<file path="src/rtl/tawas_rcn_wb.sv">
// ============================================================================
// tawas_rcn_wb : load-return writeback queue feeding the regfile rcn_load port.
// Optional zero-latency bypass when TAWAS_RCN_WB_BYPASS_EN is defined.
// Revision: 1.0
// ============================================================================
`default_nettype none

module tawas_rcn_wb #(
  parameter int DEPTH = 4,
  parameter int CNT_W = 3
) (
  input  logic        clk,
  input  logic        rst,
  input  logic        req_vld_i,
  input  logic [1:0]  req_slice_i,
  input  logic        rsp_vld_i,
  output logic        rsp_rdy_o,
  input  logic [1:0]  rsp_slice_i,
  input  logic [2:0]  rsp_sel_i,
  input  logic [31:0] rsp_data_i,
  input  logic [3:0]  wb_hold_i,
  output logic        rcn_load_vld_o,
  output logic [1:0]  rcn_load_slice_o,
  output logic [2:0]  rcn_load_sel_o,
  output logic [31:0] rcn_load_o,
  output logic [3:0]  ld_busy_o,
  output logic [3:0]  ld_full_o,
  output logic        err_o
);

  localparam int               AW      = $clog2(DEPTH);
  localparam logic [CNT_W-1:0] CNT_MAX = {CNT_W{1'b1}};

  logic [1:0]       slice_q [DEPTH];
  logic [2:0]       sel_q   [DEPTH];
  logic [31:0]      data_q  [DEPTH];
  logic [AW:0]      wr_ptr_q, rd_ptr_q;
  logic [CNT_W-1:0] cnt_q   [4];
  logic [CNT_W-1:0] cnt_d   [4];
  logic             err_q, err_d;

  logic             w_full, w_empty, w_push, w_issue, w_byp;
  logic [1:0]       w_head_slice;
  logic [3:0]       w_inc, w_dec;

  assign w_full  = (wr_ptr_q[AW] != rd_ptr_q[AW]) &&
                   (wr_ptr_q[AW-1:0] == rd_ptr_q[AW-1:0]);
  assign w_empty = (wr_ptr_q == rd_ptr_q);

  assign w_head_slice = slice_q[rd_ptr_q[AW-1:0]];
  assign w_issue      = !rst && !w_empty && !wb_hold_i[w_head_slice];

`ifdef TAWAS_RCN_WB_BYPASS_EN
  assign w_byp = !rst && w_empty && rsp_vld_i && !wb_hold_i[rsp_slice_i];
`else
  assign w_byp = 1'b0;
`endif

  assign rsp_rdy_o = !rst && !w_full;
  assign w_push    = rsp_vld_i && rsp_rdy_o && !w_byp;

  // Head-of-line order: the FIFO head always wins; bypass only runs when empty.
  always_comb begin
    rcn_load_vld_o   = 1'b0;
    rcn_load_slice_o = 2'd0;
    rcn_load_sel_o   = 3'd0;
    rcn_load_o       = 32'd0;
    if (w_issue) begin
      rcn_load_vld_o   = 1'b1;
      rcn_load_slice_o = w_head_slice;
      rcn_load_sel_o   = sel_q[rd_ptr_q[AW-1:0]];
      rcn_load_o       = data_q[rd_ptr_q[AW-1:0]];
    end else if (w_byp) begin
      rcn_load_vld_o   = 1'b1;
      rcn_load_slice_o = rsp_slice_i;
      rcn_load_sel_o   = rsp_sel_i;
      rcn_load_o       = rsp_data_i;
    end
  end

  generate
    for (genvar g = 0; g < 4; g++) begin : g_slice
      assign w_inc[g]     = req_vld_i && (req_slice_i == 2'(g));
      assign w_dec[g]     = rcn_load_vld_o && (rcn_load_slice_o == 2'(g));
      assign ld_busy_o[g] = (cnt_q[g] != '0);
      assign ld_full_o[g] = (cnt_q[g] == CNT_MAX);
    end
  endgenerate

  // Counters saturate at both ends; any clipped step flags the sticky error.
  always_comb begin
    err_d = err_q;
    if (rsp_vld_i && w_full) err_d = 1'b1;
    for (int s = 0; s < 4; s++) begin
      cnt_d[s] = cnt_q[s];
      if (w_inc[s] && !w_dec[s]) begin
        if (cnt_q[s] == CNT_MAX) err_d = 1'b1;
        else                     cnt_d[s] = cnt_q[s] + 1'b1;
      end else if (w_dec[s] && !w_inc[s]) begin
        if (cnt_q[s] == '0) err_d = 1'b1;
        else                cnt_d[s] = cnt_q[s] - 1'b1;
      end
    end
  end

  always_ff @(posedge clk) begin
    if (rst) begin
      wr_ptr_q <= '0;
      rd_ptr_q <= '0;
      err_q    <= 1'b0;
      for (int s = 0; s < 4; s++) cnt_q[s] <= '0;
    end else begin
      if (w_push) wr_ptr_q <= wr_ptr_q + 1'b1;
      if (w_issue) rd_ptr_q <= rd_ptr_q + 1'b1;
      err_q <= err_d;
      for (int s = 0; s < 4; s++) cnt_q[s] <= cnt_d[s];
    end
  end

  always_ff @(posedge clk) begin
    if (w_push) begin
      slice_q[wr_ptr_q[AW-1:0]] <= rsp_slice_i;
      sel_q[wr_ptr_q[AW-1:0]]   <= rsp_sel_i;
      data_q[wr_ptr_q[AW-1:0]]  <= rsp_data_i;
    end
  end

  assign err_o = err_q;

endmodule

`default_nettype wire
</file>
<file path="config.mk">
export PLATFORM = ihp-sg13g2
export DESIGN_NAME = tawas_rcn_wb
export DESIGN_NICKNAME = d
export VERILOG_FILES = /design/src/rtl/tawas_rcn_wb.sv
export SDC_FILE = /design/constraint.sdc
export NUM_CORES = 1
export LEC_CHECK = 0
export BUFFER_PORTS_ARGS = -buffer_cell sg13g2_buf_2
export CAP_MARGIN = 40
export CORE_ASPECT_RATIO = 0.75
export CORE_UTILIZATION = 38
export DETAILED_ROUTE_END_ITERATION = 16
export GPL_TIMING_DRIVEN = 0
export PLACE_DENSITY = 0.64
export SLEW_MARGIN = 20
export SYNTH_ARGS = -nofsm -noshare
export SYNTH_HDL_FRONTEND = slang
export SYNTH_SLANG_ARGS = --single-unit
</file>
<file path="constraint.sdc">
create_clock -name clk -period 1.32 [get_ports clk]
set_input_delay 0.066 -clock clk [delete_from_list [all_inputs] [get_ports clk]]
set_output_delay 0.066 -clock clk [all_outputs]
set_load 0.02 [all_outputs]
</file>
==> results.rst, run 1 <==
.. list-table::
   :header-rows: 1

   * - Metric
     - Value
   * - WHS
     - 0.112 ns
   * - Max-fanout violation count
     - 1
   * - Most prevalent standard cell on the critical path
     - sg13g2_buf_16
   * - Highest clock rate
     - 555 MHz
   * - Worst Tran Pin Value
     - 0.258 ns
   * - Mapped cell area
     - 15300 um^2
   * - Final worst clock skew
     - roughly 0.0044 ns
   * - Power spent charging and discharging nets
     - 0.00275 W
   * - Clock latency at the later pin of the worst-skew pair
     - 0.37 ns
   * - Final Worst Setup Slack
     - -0.481 ns
   * - Register bit count reported by yosys
     - 169
   * - Final period util
     - 136%
   * - First-pass GRT wire length
     - roughly 43000 um
   * - DRC violation count after routing
     - 0
   * - Post-synth cell types
     - 40
   * - Seq/Total Area, Yosys
     - 54.3%
   * - Area of the die
     - 55500 um^2
   * - Fraction of final layout cells with drive strength greater than 1
     - roughly 28%
   * - Antenna violations before repair
     - 0
   * - Post-DP Area
     - 17600 um^2
   * - Power per unit of standard cell area
     - 704 nW/um^2
   * - Placeable core area
     - 39300 um^2
   * - Power Internal
     - approximately 0.013 W
   * - Post-layout nets
     - 1114
   * - I/O pin count
     - 95
   * - Fraction of power spent switching nets
     - ~17%
   * - Headroom to the max-slew limit
     - 89.7%
   * - CTS tree
     - built
   * - Data arrival at the endpoint of the critical path
     - 1.73 ns
   * - Category of the critical setup timing path
     - reg -> out
   * - Placer's final routability congestion estimate
     - 0.482
   * - Post-synthesis average cell area
     - around 25 um^2
   * - Final worst path period need
     - ~1.8 ns
   * - Type of destination of the critical path
     - output pin
   * - Number of search-and-repair iterations in the first detailed-routing pass
     - 4
   * - Antenna Violating Nets Remaining
     - 0
   * - Required time of the worst setup path
     - ~1.3 ns
   * - Maximum number of pins on one net before global-route repair
     - 17
   * - Final std cell area, no fill
     - 22700 um^2
   * - Maximum buffer depth of the clock tree
     - 3
   * - Well-Tap Cells
     - 0
   * - Yosys synthesis warning count
     - 1
   * - Slowest stage cell on the critical path
     - sg13g2_dfrbpq_2
   * - Cell at the root of the clock tree
     - sg13g2_buf_8
   * - # rows
     - 45
   * - Highest-count cells in the layout ignoring fill and taps
     - sg13g2_tiehi (169), sg13g2_dfrbpq_1 (166), sg13g2_mux2_1 (155)
   * - P_leak
     - 1270 nW
   * - Power share of the clock group
     - 33.3%
   * - Antenna diode count
     - 0
   * - Most frequently used flop master after synthesis
     - sg13g2_dfrbpq_1
   * - Total clock buffers created by CTS
     - 49
   * - Final Util
     - about 58%
   * - Number of max-cap violations
     - 0
   * - Status
     - finished with violations
   * - Number of instances in the synthesized netlist
     - slightly above 600
   * - Hold Vio Cnt, Final
     - 0
   * - Category of cells accounting for the largest share of critical-path delay
     - buffers and inverters
   * - Post-route setup TNS
     - -42.21 ns
   * - Finished Layout Cells
     - 1074
   * - Drt initial violations
     - 175
   * - Avg WL per Cell
     - between 20 and 30 um
   * - Vias in the first global route
     - 6228
   * - Setup Viol. Count Final
     - 204
   * - Leading cell type in the layout, fill and taps excluded
     - sg13g2_tiehi
   * - Tot GR Track Use
     - 6.84%
   * - Violated checks
     - max-fanout violations, negative setup slack
   * - Number of levels in the clock H-tree
     - 5
   * - Peak supply drop
     - 8620 uV
   * - Slowest stage delay, CP
     - about 0.20 ns
   * - Post-Place Cells
     - roughly 900
   * - Critical path cell sequence
     - buf_16, mux2_1, or3_1, nand4_1, and3_1, buf_8, buf_16, buf_16, buf_16, buf_16, and2_2, buf_8
   * - Die Height
     - 209 um
   * - Worst hold path class
     - in -> reg
   * - GRT overflow
     - 0
   * - CTS sink cnt
     - roughly 170
   * - Sum of net half-perimeters after detailed placement
     - around 21000 um
   * - Setup repair after global routing missed its margin
     - true
   * - Crit start category
     - flop
   * - Post-detailed-routing wire length
     - 29600 um
   * - Relative contribution of combinational cells to total power
     - between 10% and 20%
   * - Biggest fanout along the worst timing path
     - 8
   * - Starting Density
     - between 30 and 40%
   * - DR vias/cell
     - 5.30
   * - Port buffer count
     - between 90 and 100
   * - Die X
     - between 200 and 300 um
   * - Total buffers and inverters traversed by the critical path
     - 7
   * - Clock-pin slew on the worst setup and hold paths
     - about 0.03 ns
   * - Pins over their slew limit
     - 0
   * - Area growth from synthesis to layout
     - 48.6%
   * - Total number of vias
     - 5697
   * - Sequential group share of total power
     - 53.0%
worst reg2reg max path: stages (launching register included):
cell             delay [ns]
sg13g2_dfrbpq_1        0.18
sg13g2_buf_8           0.08
sg13g2_xor2_1          0.14
sg13g2_buf_1           0.11
sg13g2_nor3_2          0.04
sg13g2_nor2_2          0.10
sg13g2_nand3_1         0.17
sg13g2_nor2_2          0.14
sg13g2_buf_8           0.11
sg13g2_buf_16          0.08
sg13g2_buf_16          0.07
sg13g2_buf_16          0.07
sg13g2_mux2_1          0.15
flip-flops by register name, indices dropped and copies added, names as in the netlist, named ones only:
signal    flops
data_q      128
slice_q       8
cnt_q        12
wr_ptr_q      3
err_o         1
rd_ptr_q      3
sel_q        12
cell usage after synthesis (4+ instances only):
master / instances / area share (%)
sg13g2_nand2b_1: 7 / 0.42
sg13g2_buf_4: 6 / 0.57
sg13g2_buf_8: 16 / 2.5
sg13g2_dfrbpq_1: 169 / 54
sg13g2_nor4_1: 4 / 0.29
sg13g2_nand2_1: 19 / 0.90
sg13g2_mux4_1: 37 / 9.2
sg13g2_and3_1: 4 / 0.33
sg13g2_nor3_2: 5 / 0.54
sg13g2_nand3_1: 9 / 0.54
sg13g2_nor2_1: 17 / 0.81
sg13g2_xnor2_1: 4 / 0.38
sg13g2_nand4_1: 4 / 0.29
sg13g2_nor2b_1: 8 / 0.48
sg13g2_and2_1: 43 / 2.6
sg13g2_buf_2: 4 / 0.24
sg13g2_mux2_1: 155 / 18
sg13g2_o21ai_1: 12 / 0.71
sg13g2_inv_1: 5 / 0.18
sg13g2_buf_1: 19 / 0.90
sg13g2_a21oi_1: 22 / 1.3
sg13g2_xor2_1: 7 / 0.67
final timing paths:
| check | start | endpoint | slack [ns] | cells past startpoint |
|---|---|---|---|---|
| min | req_slice_i[1] | cnt_q[0][2]$_SDFFE_PP0P_ | 0.11 | 6 |
| min reg2reg | data_q[1][13]$_DFFE_PP_ | data_q[1][13]$_DFFE_PP_ | 0.31 | 1 |
| max reg2reg | wr_ptr_q[1]$_SDFFE_PP0P_ | data_q[1][26]$_DFFE_PP_ | -0.25 | 12 |
| max | flop | rcn_load_o[23] | -0.48 | 12 |
metrics by stage:
step,total power [W],setup WS [ns]
global placement,0.0101,-0.232
global route,0.0165,-0.588
floorplan,0.00971,0.0117
CTS,0.0158,-0.532
detailed placement,0.0102,-0.784
finish,0.0160,-0.481
timing repair:
item	in CTS	in global routing
pin swaps	20	30
resized for setup	128	125
endpoints found under the hold margin	151	0
hold buffers	39	0
endpoints found under the setup margin	196	204
setup buffers	23	54
power by group through the flow:
| stage | Combinational, W | Clock (W) | Sequential [W] |
|---|---|---|---|
| finish | 0.00218 | 0.00532 | 0.00845 |
| floorplan | 0.00132 | 0 | 0.00839 |
| global route | 0.00234 | 0.00562 | 0.00852 |
| CTS | 0.00197 | 0.00538 | 0.00845 |
| global placement | 0.00162 | 0 | 0.00850 |
| detailed placement | 0.00167 | 0 | 0.00850 |
logic make-up after synthesis:
| kind of cell | after synthesis | share of synthesized area (%) |
|---|---|---|
| XOR/XNOR | 11 | 1.05 |
| multiplexers | 192 | 27.7 |
| buffers and inverters | 54 | 5.31 |
| AO/OA/AOI/OAI | 43 | 2.81 |
| other | 1 | 0.0476 |
| AND/OR/NAND/NOR | 141 | 8.84 |
| flip-flops | 169 | 54.3 |
layout make-up:
type	count	area, um^2
inverters	6	39.9
clock inverters	9	49.0
multi-input cells	387	6290
fillers	1949	16600
clock buffers	49	1500
tie cells	169	1230
flip-flops and latches	169	8280
plain buffers	46	1080
repair buffers	239	4180
layer usage:
metal	vias to the layer above	GRT usage, %	wire length, um
Metal1	3133	-	-
Metal2	2532	15.6	15800
Metal3	32	12.0	13500
Metal4	0	0.0786	262
Metal5	-	0	0
Note: power is estimated with default switching activity, not from simulation.
==> run 2, diff against run 1 <==
--- a/constraint.sdc
+++ b/constraint.sdc
@@ -3,2 +3,2 @@
 set_output_delay 0.066 -clock clk [all_outputs]
-set_load 0.02 [all_outputs]
+set_load 0.005 [all_outputs]
==> run 2 against run 1 <==
  * The flow still finishes with violations (max-fanout violations, negative setup slack)
  * Sequential power hardly changed
  * Global-route usage is essentially flat
  * Via count increased by 0.16%
  * Non-clock buffer count increased by 2
  * Register-to-register slack improved by 0.03 ns
  * Final cell count increased by 0.19%
  * Die area is the same
  * Total power is 1.0% lower
  * Clock skew about the same
  * Flip-flop and latch count did not move
  * Critical endpoint unchanged
==> results.rst, run 2 (synthesized netlist as in run 1, its figures left out) <==
.. list-table::
   :header-rows: 1

   * - Metric
     - Value
   * - Status
     - finished with violations
   * - Violated checks
     - max-fanout violations, negative setup slack
   * - Worst Tran Pin Value
     - 0.255 ns (-0.00358 ns)
   * - Highest-count cells in the layout ignoring fill and taps
     - sg13g2_tiehi (169), sg13g2_dfrbpq_1 (166), sg13g2_mux2_1 (155)
   * - Pins over their slew limit
     - 0 (unchanged)
   * - Vias in the first global route
     - 6223 (-0.080%)
   * - Die Height
     - 209 um (unchanged)
   * - Post-layout power
     - 0.0158 W (-1.0%)
   * - Total number of vias
     - 5706 (+0.16%)
   * - Post-detailed-routing wire length
     - 29700 um (+0.36%)
   * - Category of cells accounting for the largest share of critical-path delay
     - buffers and inverters
   * - I/O pin count
     - 95 (unchanged)
   * - Port buffer count
     - 93 (unchanged)
   * - Number of inserted filler cells in the final layout
     - 1988 (+2.0%)
   * - Final Worst Setup Slack
     - -0.482 ns (-0.00155 ns)
   * - Slowest stage delay, CP
     - 0.20 ns (about the same)
   * - Destination of the worst hold path
     - cnt_q[0][2]$_SDFFE_PP0P_
   * - DRC violation count after routing
     - 0 (unchanged)
   * - Clock-pin slew on the worst setup and hold paths
     - 0.03 ns (about the same)
   * - Well-Tap Cells
     - 0 (unchanged)
   * - Startpoint of the worst register-to-register path
     - wr_ptr_q[1]$_SDFFE_PP0P_
   * - DR vias/cell
     - 5.30 (about the same)
   * - Most prevalent standard cell on the critical path
     - sg13g2_buf_16
   * - Headroom to the max-slew limit
     - 89.8% (+0.14 points)
   * - Setup repair after global routing missed its margin
     - true
   * - Final worst clock skew
     - 0.00407 ns (-0.000309 ns)
   * - Critical path cell sequence
     - buf_16, mux2_1, or3_1, nand4_1, and3_1, buf_8, buf_16, buf_16, buf_16, buf_16, and2_1, buf_2
   * - Power share of the clock group
     - 33.7% (+0.4 points)
   * - Area of the multi-input gates
     - 6270 um^2 (-0.38%)
   * - Starting Density
     - 38.8% (unchanged)
   * - Final worst path period need
     - 1.80 ns (+0.00155 ns)
   * - Setup Viol. Count Final
     - 202 (-0.98%)
   * - Number of levels in the clock H-tree
     - 5 (unchanged)
   * - Final std cell area, no fill
     - 22200 um^2 (-1.9%)
   * - Fraction of final layout cells with drive strength greater than 1
     - 26.6% (-1.4 points)
   * - Maximum number of pins on one net before global-route repair
     - 17 (unchanged)
   * - CTS sink cnt
     - 169 (unchanged)
   * - Placeable core area
     - 39300 um^2 (unchanged)
   * - Post-DP Area
     - 17600 um^2 (unchanged)
   * - Worst hold path class
     - in -> reg
   * - Number of search-and-repair iterations in the first detailed-routing pass
     - 4 (unchanged)
   * - Power per unit of standard cell area
     - 710 nW/um^2 (+0.88%)
   * - Worst R2R Setup Slack
     - -0.22 ns (+0.03 ns)
   * - Category of the critical setup timing path
     - reg -> out
   * - CTS tree
     - built
   * - Placer's final routability congestion estimate
     - 0.482 (unchanged)
   * - Slowest stage cell on the critical path
     - sg13g2_dfrbpq_2
   * - Total clock buffers created by CTS
     - 49 (unchanged)
   * - Relative contribution of combinational cells to total power
     - 12.8% (-0.9 points)
   * - Peak supply drop
     - 7370 uV (-14%)
   * - Type of destination of the critical path
     - output pin
   * - Leading cell type in the layout, fill and taps excluded
     - sg13g2_tiehi
   * - Antenna violations before repair
     - 0 (unchanged)
   * - Antenna Violating Nets Remaining
     - 0 (unchanged)
   * - Total buffers and inverters traversed by the critical path
     - 7 (unchanged)
   * - Sum of net half-perimeters after detailed placement
     - 20800 um (unchanged)
   * - R2R depth
     - 12 (unchanged)
   * - Sequential group share of total power
     - 53.5% (+0.5 points)
   * - Final period util
     - 137% (about the same)
   * - Post-layout nets
     - 1116 (+0.18%)
   * - Power Internal
     - 0.0131 W (-0.75%)
   * - Area of all sequential standard cells
     - 8280 um^2 (unchanged)
   * - First-pass GRT wire length
     - 43400 um (about the same)
   * - Final Util
     - 56.6% (-1.1 points)
   * - Number of max-cap violations
     - 0 (unchanged)
   * - Cell at the root of the clock tree
     - sg13g2_buf_8
   * - Number of cells on the worst hold path
     - 6 (unchanged)
   * - Area of the die
     - 55500 um^2 (unchanged)
   * - Power spent charging and discharging nets
     - 0.00269 W (-2.2%)
   * - Antenna diode count
     - 0 (unchanged)
   * - Die X
     - 266 um (unchanged)
   * - Destination of the worst register-to-register timing path
     - data_q[1][26]$_DFFE_PP_
   * - Finished Layout Cells
     - 1076 (+0.19%)
   * - Number of flip-flops under the largest register name
     - 128 (unchanged)
   * - Hold Vio Cnt, Final
     - 0 (unchanged)
   * - Drt initial violations
     - 214 (+22%)
   * - Clock latency at the later pin of the worst-skew pair
     - 0.37 ns (about the same)
   * - Post-Place Cells
     - 905 (unchanged)
   * - Highest clock rate
     - 555 MHz (about the same)
   * - # rows
     - 45 (unchanged)
   * - Biggest fanout along the worst timing path
     - 8 (unchanged)
   * - Data arrival at the endpoint of the critical path
     - 1.74 ns (about the same)
   * - Avg WL per Cell
     - 27.6 um (+0.18%)
   * - Required time of the worst setup path
     - 1.25 ns (about the same)
   * - Fraction of power spent switching nets
     - 17.1% (-0.21 points)
   * - Maximum buffer depth of the clock tree
     - 3 (unchanged)
   * - Max-fanout violation count
     - 1 (unchanged)
   * - Area growth from synthesis to layout
     - 45.8%
   * - GRT overflow
     - 0 (unchanged)
   * - Crit start category
     - flop
   * - P_leak
     - 1280 nW (+0.64%)
   * - Worst Min Path Start
     - req_slice_i[1]
   * - Tot GR Track Use
     - 6.85% (+0.0087 points)
[run 2: timing repair]
| item | in CTS | in global routing |
|---|---|---|
| hold endpoints to repair | 151 | 0 |
| gates resized for setup | 96 | 113 |
| setup buffers | 23 | 56 |
| hold buffers | 39 | 0 |
| pin swaps | 18 | 30 |
| setup endpoints to repair | 196 | 204 |
[run 2: per-stage QoR]
stage / worst slack [ns] / hold WS (ns) / setup TNS, ns
5_1_grt: -0.585 / 0.123 / -56.01
6_report: -0.482 / 0.111 / -40.57
2_1_floorplan: 0.0117 / 0.195 / 0
3_5_place_dp: -0.784 / 0.284 / -102.27
4_1_cts: -0.523 / 0.0872 / -41.35
3_3_place_gp: -0.208 / 0.283 / -20.86
[run 2: worst min-delay path: stages]
cell	delay, ns
sg13g2_buf_2	0.07
sg13g2_nor2b_1	0.07
sg13g2_inv_1	0.06
sg13g2_a21oi_2	0.06
sg13g2_a21oi_1	0.08
sg13g2_nor4_1	0.04
[run 2: worst max path at each step]
stage	start	endpoint	slack (ns)	cells after the start
floorplan	flop	cnt_q[3][1]$_SDFFE_PP0P_	0.01	9
global placement	flop	rcn_load_o[5]	-0.21	10
detailed placement	wr_ptr_q[0]$_SDFFE_PP0P_	data_q[3][15]$_DFFE_PP_	-0.78	11
finish	flop	rcn_load_o[23]	-0.48	12
global route	flop	rcn_load_o[23]	-0.58	12
CTS	flop	rcn_load_o[5]	-0.52	11
[run 2: final cells by class]
type,instances,share of cell area (%)
multi-input combinational,387,28.2
timing repair buffer,241,17.0
clock buffer,49,6.76
inverter,6,0.180
sequential,169,37.3
buffer,46,4.86
clock inverter,9,0.220
tie,169,5.52
[run 2: metal layers]
layer,up-vias,wire (um),GRT usage [%]
Metal4,0,167,0.0786
Metal3,25,13500,12.0
Metal1,3136,-,-
Metal2,2545,16000,15.6
Metal5,-,0,0
[run 2: power by group through the flow]
stage	Clock, W	Sequential [W]	Combinational (W)
after floorplan	0	0.00839	0.00127
after global placement	0	0.00850	0.00157
after detailed placement	0	0.00850	0.00162
after CTS	0.00538	0.00845	0.00183
after global routing	0.00561	0.00852	0.00217
final	0.00532	0.00846	0.00202
==> run 3, diff against run 2 <==
- CORE_ASPECT_RATIO: 0.75 -> 0.9
==> run 3 against run 2 <==
  * Maximum frequency is 3.0% higher
  * The flow still finishes with violations (max-fanout violations, negative setup slack)
  * Largest cell class unchanged
  * Non-clock buffer count is 11 lower
  * Global-route usage hardly changed
  * Routed wire length is 2.9% lower
==> results.rst, run 3 (synthesized netlist as in run 1, its figures left out) <==
.. list-table::
   :header-rows: 1

   * - Metric
     - Value
   * - Status
     - finished with violations
   * - Violated checks
     - max-fanout violations, negative setup slack
   * - DRC violation count after routing
     - 0 (unchanged)
   * - Antenna Violating Nets Remaining
     - 0 (unchanged)
   * - Peak supply drop
     - 11500 uV (+56%)
   * - Final worst path period need
     - 1.75 ns (-0.0517 ns)
   * - Fraction of power spent switching nets
     - 17.0% (-0.10 points)
   * - Final period util
     - 133% (-3.9 points)
   * - Setup repair after global routing missed its margin
     - true
   * - Power Internal
     - 0.0131 W (about the same)
   * - # rows
     - 49 (+8.9%)
   * - Critical path cell sequence
     - buf_16, mux2_1, or3_1, nand4_1, and3_2, buf_8, buf_1, buf_8, buf_8, and2_2, buf_2
   * - Fraction of final layout cells with drive strength greater than 1
     - 25.7% (-0.85 points)
   * - Total clock buffers created by CTS
     - 49 (unchanged)
   * - Leading cell type in the layout, fill and taps excluded
     - sg13g2_tiehi
   * - Category of the critical setup timing path
     - reg -> out
   * - Starting Density
     - 39.1% (+0.24 points)
   * - GRT overflow
     - 0 (unchanged)
   * - CTS sink cnt
     - 169 (unchanged)
   * - Most prevalent standard cell on the critical path
     - sg13g2_buf_8
   * - Max-fanout violation count
     - 1 (unchanged)
   * - Tot GR Track Use
     - 6.86% (+0.0081 points)
   * - Post-layout power
     - 0.0158 W (-0.20%)
   * - Number of inserted filler cells in the final layout
     - 1947 (-2.1%)
   * - Setup Viol. Count Final
     - 202 (unchanged)
   * - Post-Place Cells
     - 905 (unchanged)
   * - Sum of net half-perimeters after detailed placement
     - 20800 um (-0.28%)
   * - Final worst clock skew
     - 0.00529 ns (+0.00122 ns)
   * - First-pass GRT wire length
     - 43300 um (-0.25%)
   * - DR vias/cell
     - 5.31 (about the same)
   * - Data arrival at the endpoint of the critical path
     - 1.68 ns (-0.06 ns)
   * - Crit start category
     - flop
   * - Worst Tran Pin Value
     - 0.242 ns (-0.0130 ns)
   * - Slowest stage delay, CP
     - 0.20 ns (about the same)
   * - P_leak
     - 1280 nW (-0.17%)
   * - Biggest fanout along the worst timing path
     - 5 (-3)
   * - Pins over their slew limit
     - 0 (unchanged)
   * - Die X
     - 246 um (-7.6%)
   * - Area growth from synthesis to layout
     - 44.5%
   * - Clock-pin slew on the worst setup and hold paths
     - 0.03 ns (about the same)
   * - Number of max-cap violations
     - 0 (unchanged)
   * - Finished Layout Cells
     - 1065 (-1.0%)
   * - Maximum number of pins on one net before global-route repair
     - 17 (unchanged)
   * - Die Height
     - 225 um (+7.9%)
   * - Power per unit of standard cell area
     - 715 nW/um^2 (+0.70%)
   * - Worst hold path class
     - in -> reg
   * - Maximum buffer depth of the clock tree
     - 3 (unchanged)
   * - CTS tree
     - built
   * - Category of cells accounting for the largest share of critical-path delay
     - simple AND/OR/NAND/NOR gates
   * - Antenna diode count
     - 0 (unchanged)
   * - Final Worst Setup Slack
     - -0.431 ns (+0.0517 ns)
   * - Hold Vio Cnt, Final
     - 0 (unchanged)
   * - Number of levels in the clock H-tree
     - 5 (unchanged)
   * - Well-Tap Cells
     - 0 (unchanged)
   * - Routed length on Metal3
     - 13200 um (-2.8%)
   * - Post-layout nets
     - 1105 (-0.99%)
   * - Sequential group share of total power
     - 53.7% (+0.2 points)
   * - Slowest stage cell on the critical path
     - sg13g2_dfrbpq_2
   * - Vias in the first global route
     - 6149 (-1.2%)
   * - Power share of the clock group
     - 33.8% (about the same)
   * - Placeable core area
     - 39000 um^2 (-0.62%)
   * - Type of destination of the critical path
     - output pin
   * - Highest-count cells in the layout ignoring fill and taps
     - sg13g2_tiehi (169), sg13g2_dfrbpq_1 (165), sg13g2_mux2_1 (155)
   * - Area of the die
     - 55400 um^2 (-0.23%)
   * - DP Worst Slack
     - -0.764 ns (+0.0197 ns)
   * - Metal4 Routed Length
     - 135 um (-19%)
   * - Number of flip-flops under the largest register name
     - 128 (unchanged)
   * - Number of search-and-repair iterations in the first detailed-routing pass
     - 4 (unchanged)
   * - Avg WL per Cell
     - 27.0 um (-1.9%)
   * - Total buffers and inverters traversed by the critical path
     - 6 (-1)
   * - Power spent charging and discharging nets
     - 0.00267 W (-0.80%)
   * - Required time of the worst setup path
     - 1.25 ns (about the same)
   * - Port buffer count
     - 93 (unchanged)
   * - DRT Metal2 WL
     - 15500 um (-3.1%)
   * - Worst Min Path Start
     - wb_hold_i[1]
   * - Placer's final routability congestion estimate
     - 0.492 (+2.2%)
   * - Highest clock rate
     - 571 MHz (+3.0%)
   * - Relative contribution of combinational cells to total power
     - 12.6% (-0.2 points)
   * - I/O pin count
     - 95 (unchanged)
   * - Total number of vias
     - 5653 (-0.93%)
   * - Antenna violations before repair
     - 0 (unchanged)
   * - Post-detailed-routing wire length
     - 28800 um (-2.9%)
   * - Drt initial violations
     - 249 (+16%)
   * - Clock latency at the later pin of the worst-skew pair
     - 0.37 ns (about the same)
   * - Headroom to the max-slew limit
     - 90.4% (+0.52 points)
   * - Cell at the root of the clock tree
     - sg13g2_buf_8
run 3: final timing paths:
path                                                  to  slack [ns]  cells after the start
worst max-delay path                   rcn_load_sel_o[2]       -0.43                     11
worst min-delay path            cnt_q[1][1]$_SDFFE_PP0P_        0.09                      6
worst max register to register          err_o$_SDFF_PP0_       -0.19                      8
worst min register to register    data_q[0][2]$_DFFE_PP_        0.31                      1
run 3: cell type report:
class,count,area (um^2),share of cell area [%]
inverters,6,39.9,0.181
clock buffers,49,1500,6.82
clock inverters,9,49.0,0.222
flip-flops and latches,169,8290,37.6
tie cells,169,1230,5.57
plain buffers,42,929,4.22
multi-input cells,387,6220,28.2
repair buffers,234,3790,17.2
run 3: metrics by stage:
stage               TNS, ns  area (um^2)  hold slack, ns  util, %
floorplan                 0        16500           0.195        -
global placement     -19.03        17300           0.286     44.4
detailed placement   -74.86        17600           0.285     45.0
CTS                  -42.45        20400          0.0727     52.3
global route         -57.11        22000          0.0856     56.5
finish               -35.88        22000          0.0926     56.5
run 3: what timing repair did:
item / 4_1_cts / 5_1_grt
pin swaps: 11 / 24
gates resized for setup: 93 / 101
setup buffers: 14 / 59
endpoints found under the setup margin: 192 / 207
hold buffers: 38 / 0
endpoints found under the hold margin: 149 / 0
run 3: worst reg2reg max path, stage by stage (launching register included):
cell	delay, ns
sg13g2_dfrbpq_2	0.21
sg13g2_buf_8	0.08
sg13g2_mux4_1	0.25
sg13g2_buf_1	0.10
sg13g2_nand2b_1	0.09
sg13g2_nor4_2	0.20
sg13g2_nor2_2	0.11
sg13g2_a221oi_1	0.23
sg13g2_a21oi_1	0.12
run 3: layer usage:
metal,global-route usage (%),up-vias,share of wire (%)
Metal5,0,-,0.16
Metal4,0,2,0.47
Metal3,11.8,38,46
Metal2,16.1,2496,54
Metal1,-,3117,-
run 3: power by group through the flow:
stage          sequential, W  combinational [W]  clock [W]
3_3_place_gp         0.00850            0.00157          0
6_report             0.00846            0.00199    0.00532
3_5_place_dp         0.00851            0.00162          0
5_1_grt              0.00853            0.00215    0.00565
2_1_floorplan        0.00839            0.00127          0
4_1_cts              0.00846            0.00185    0.00539
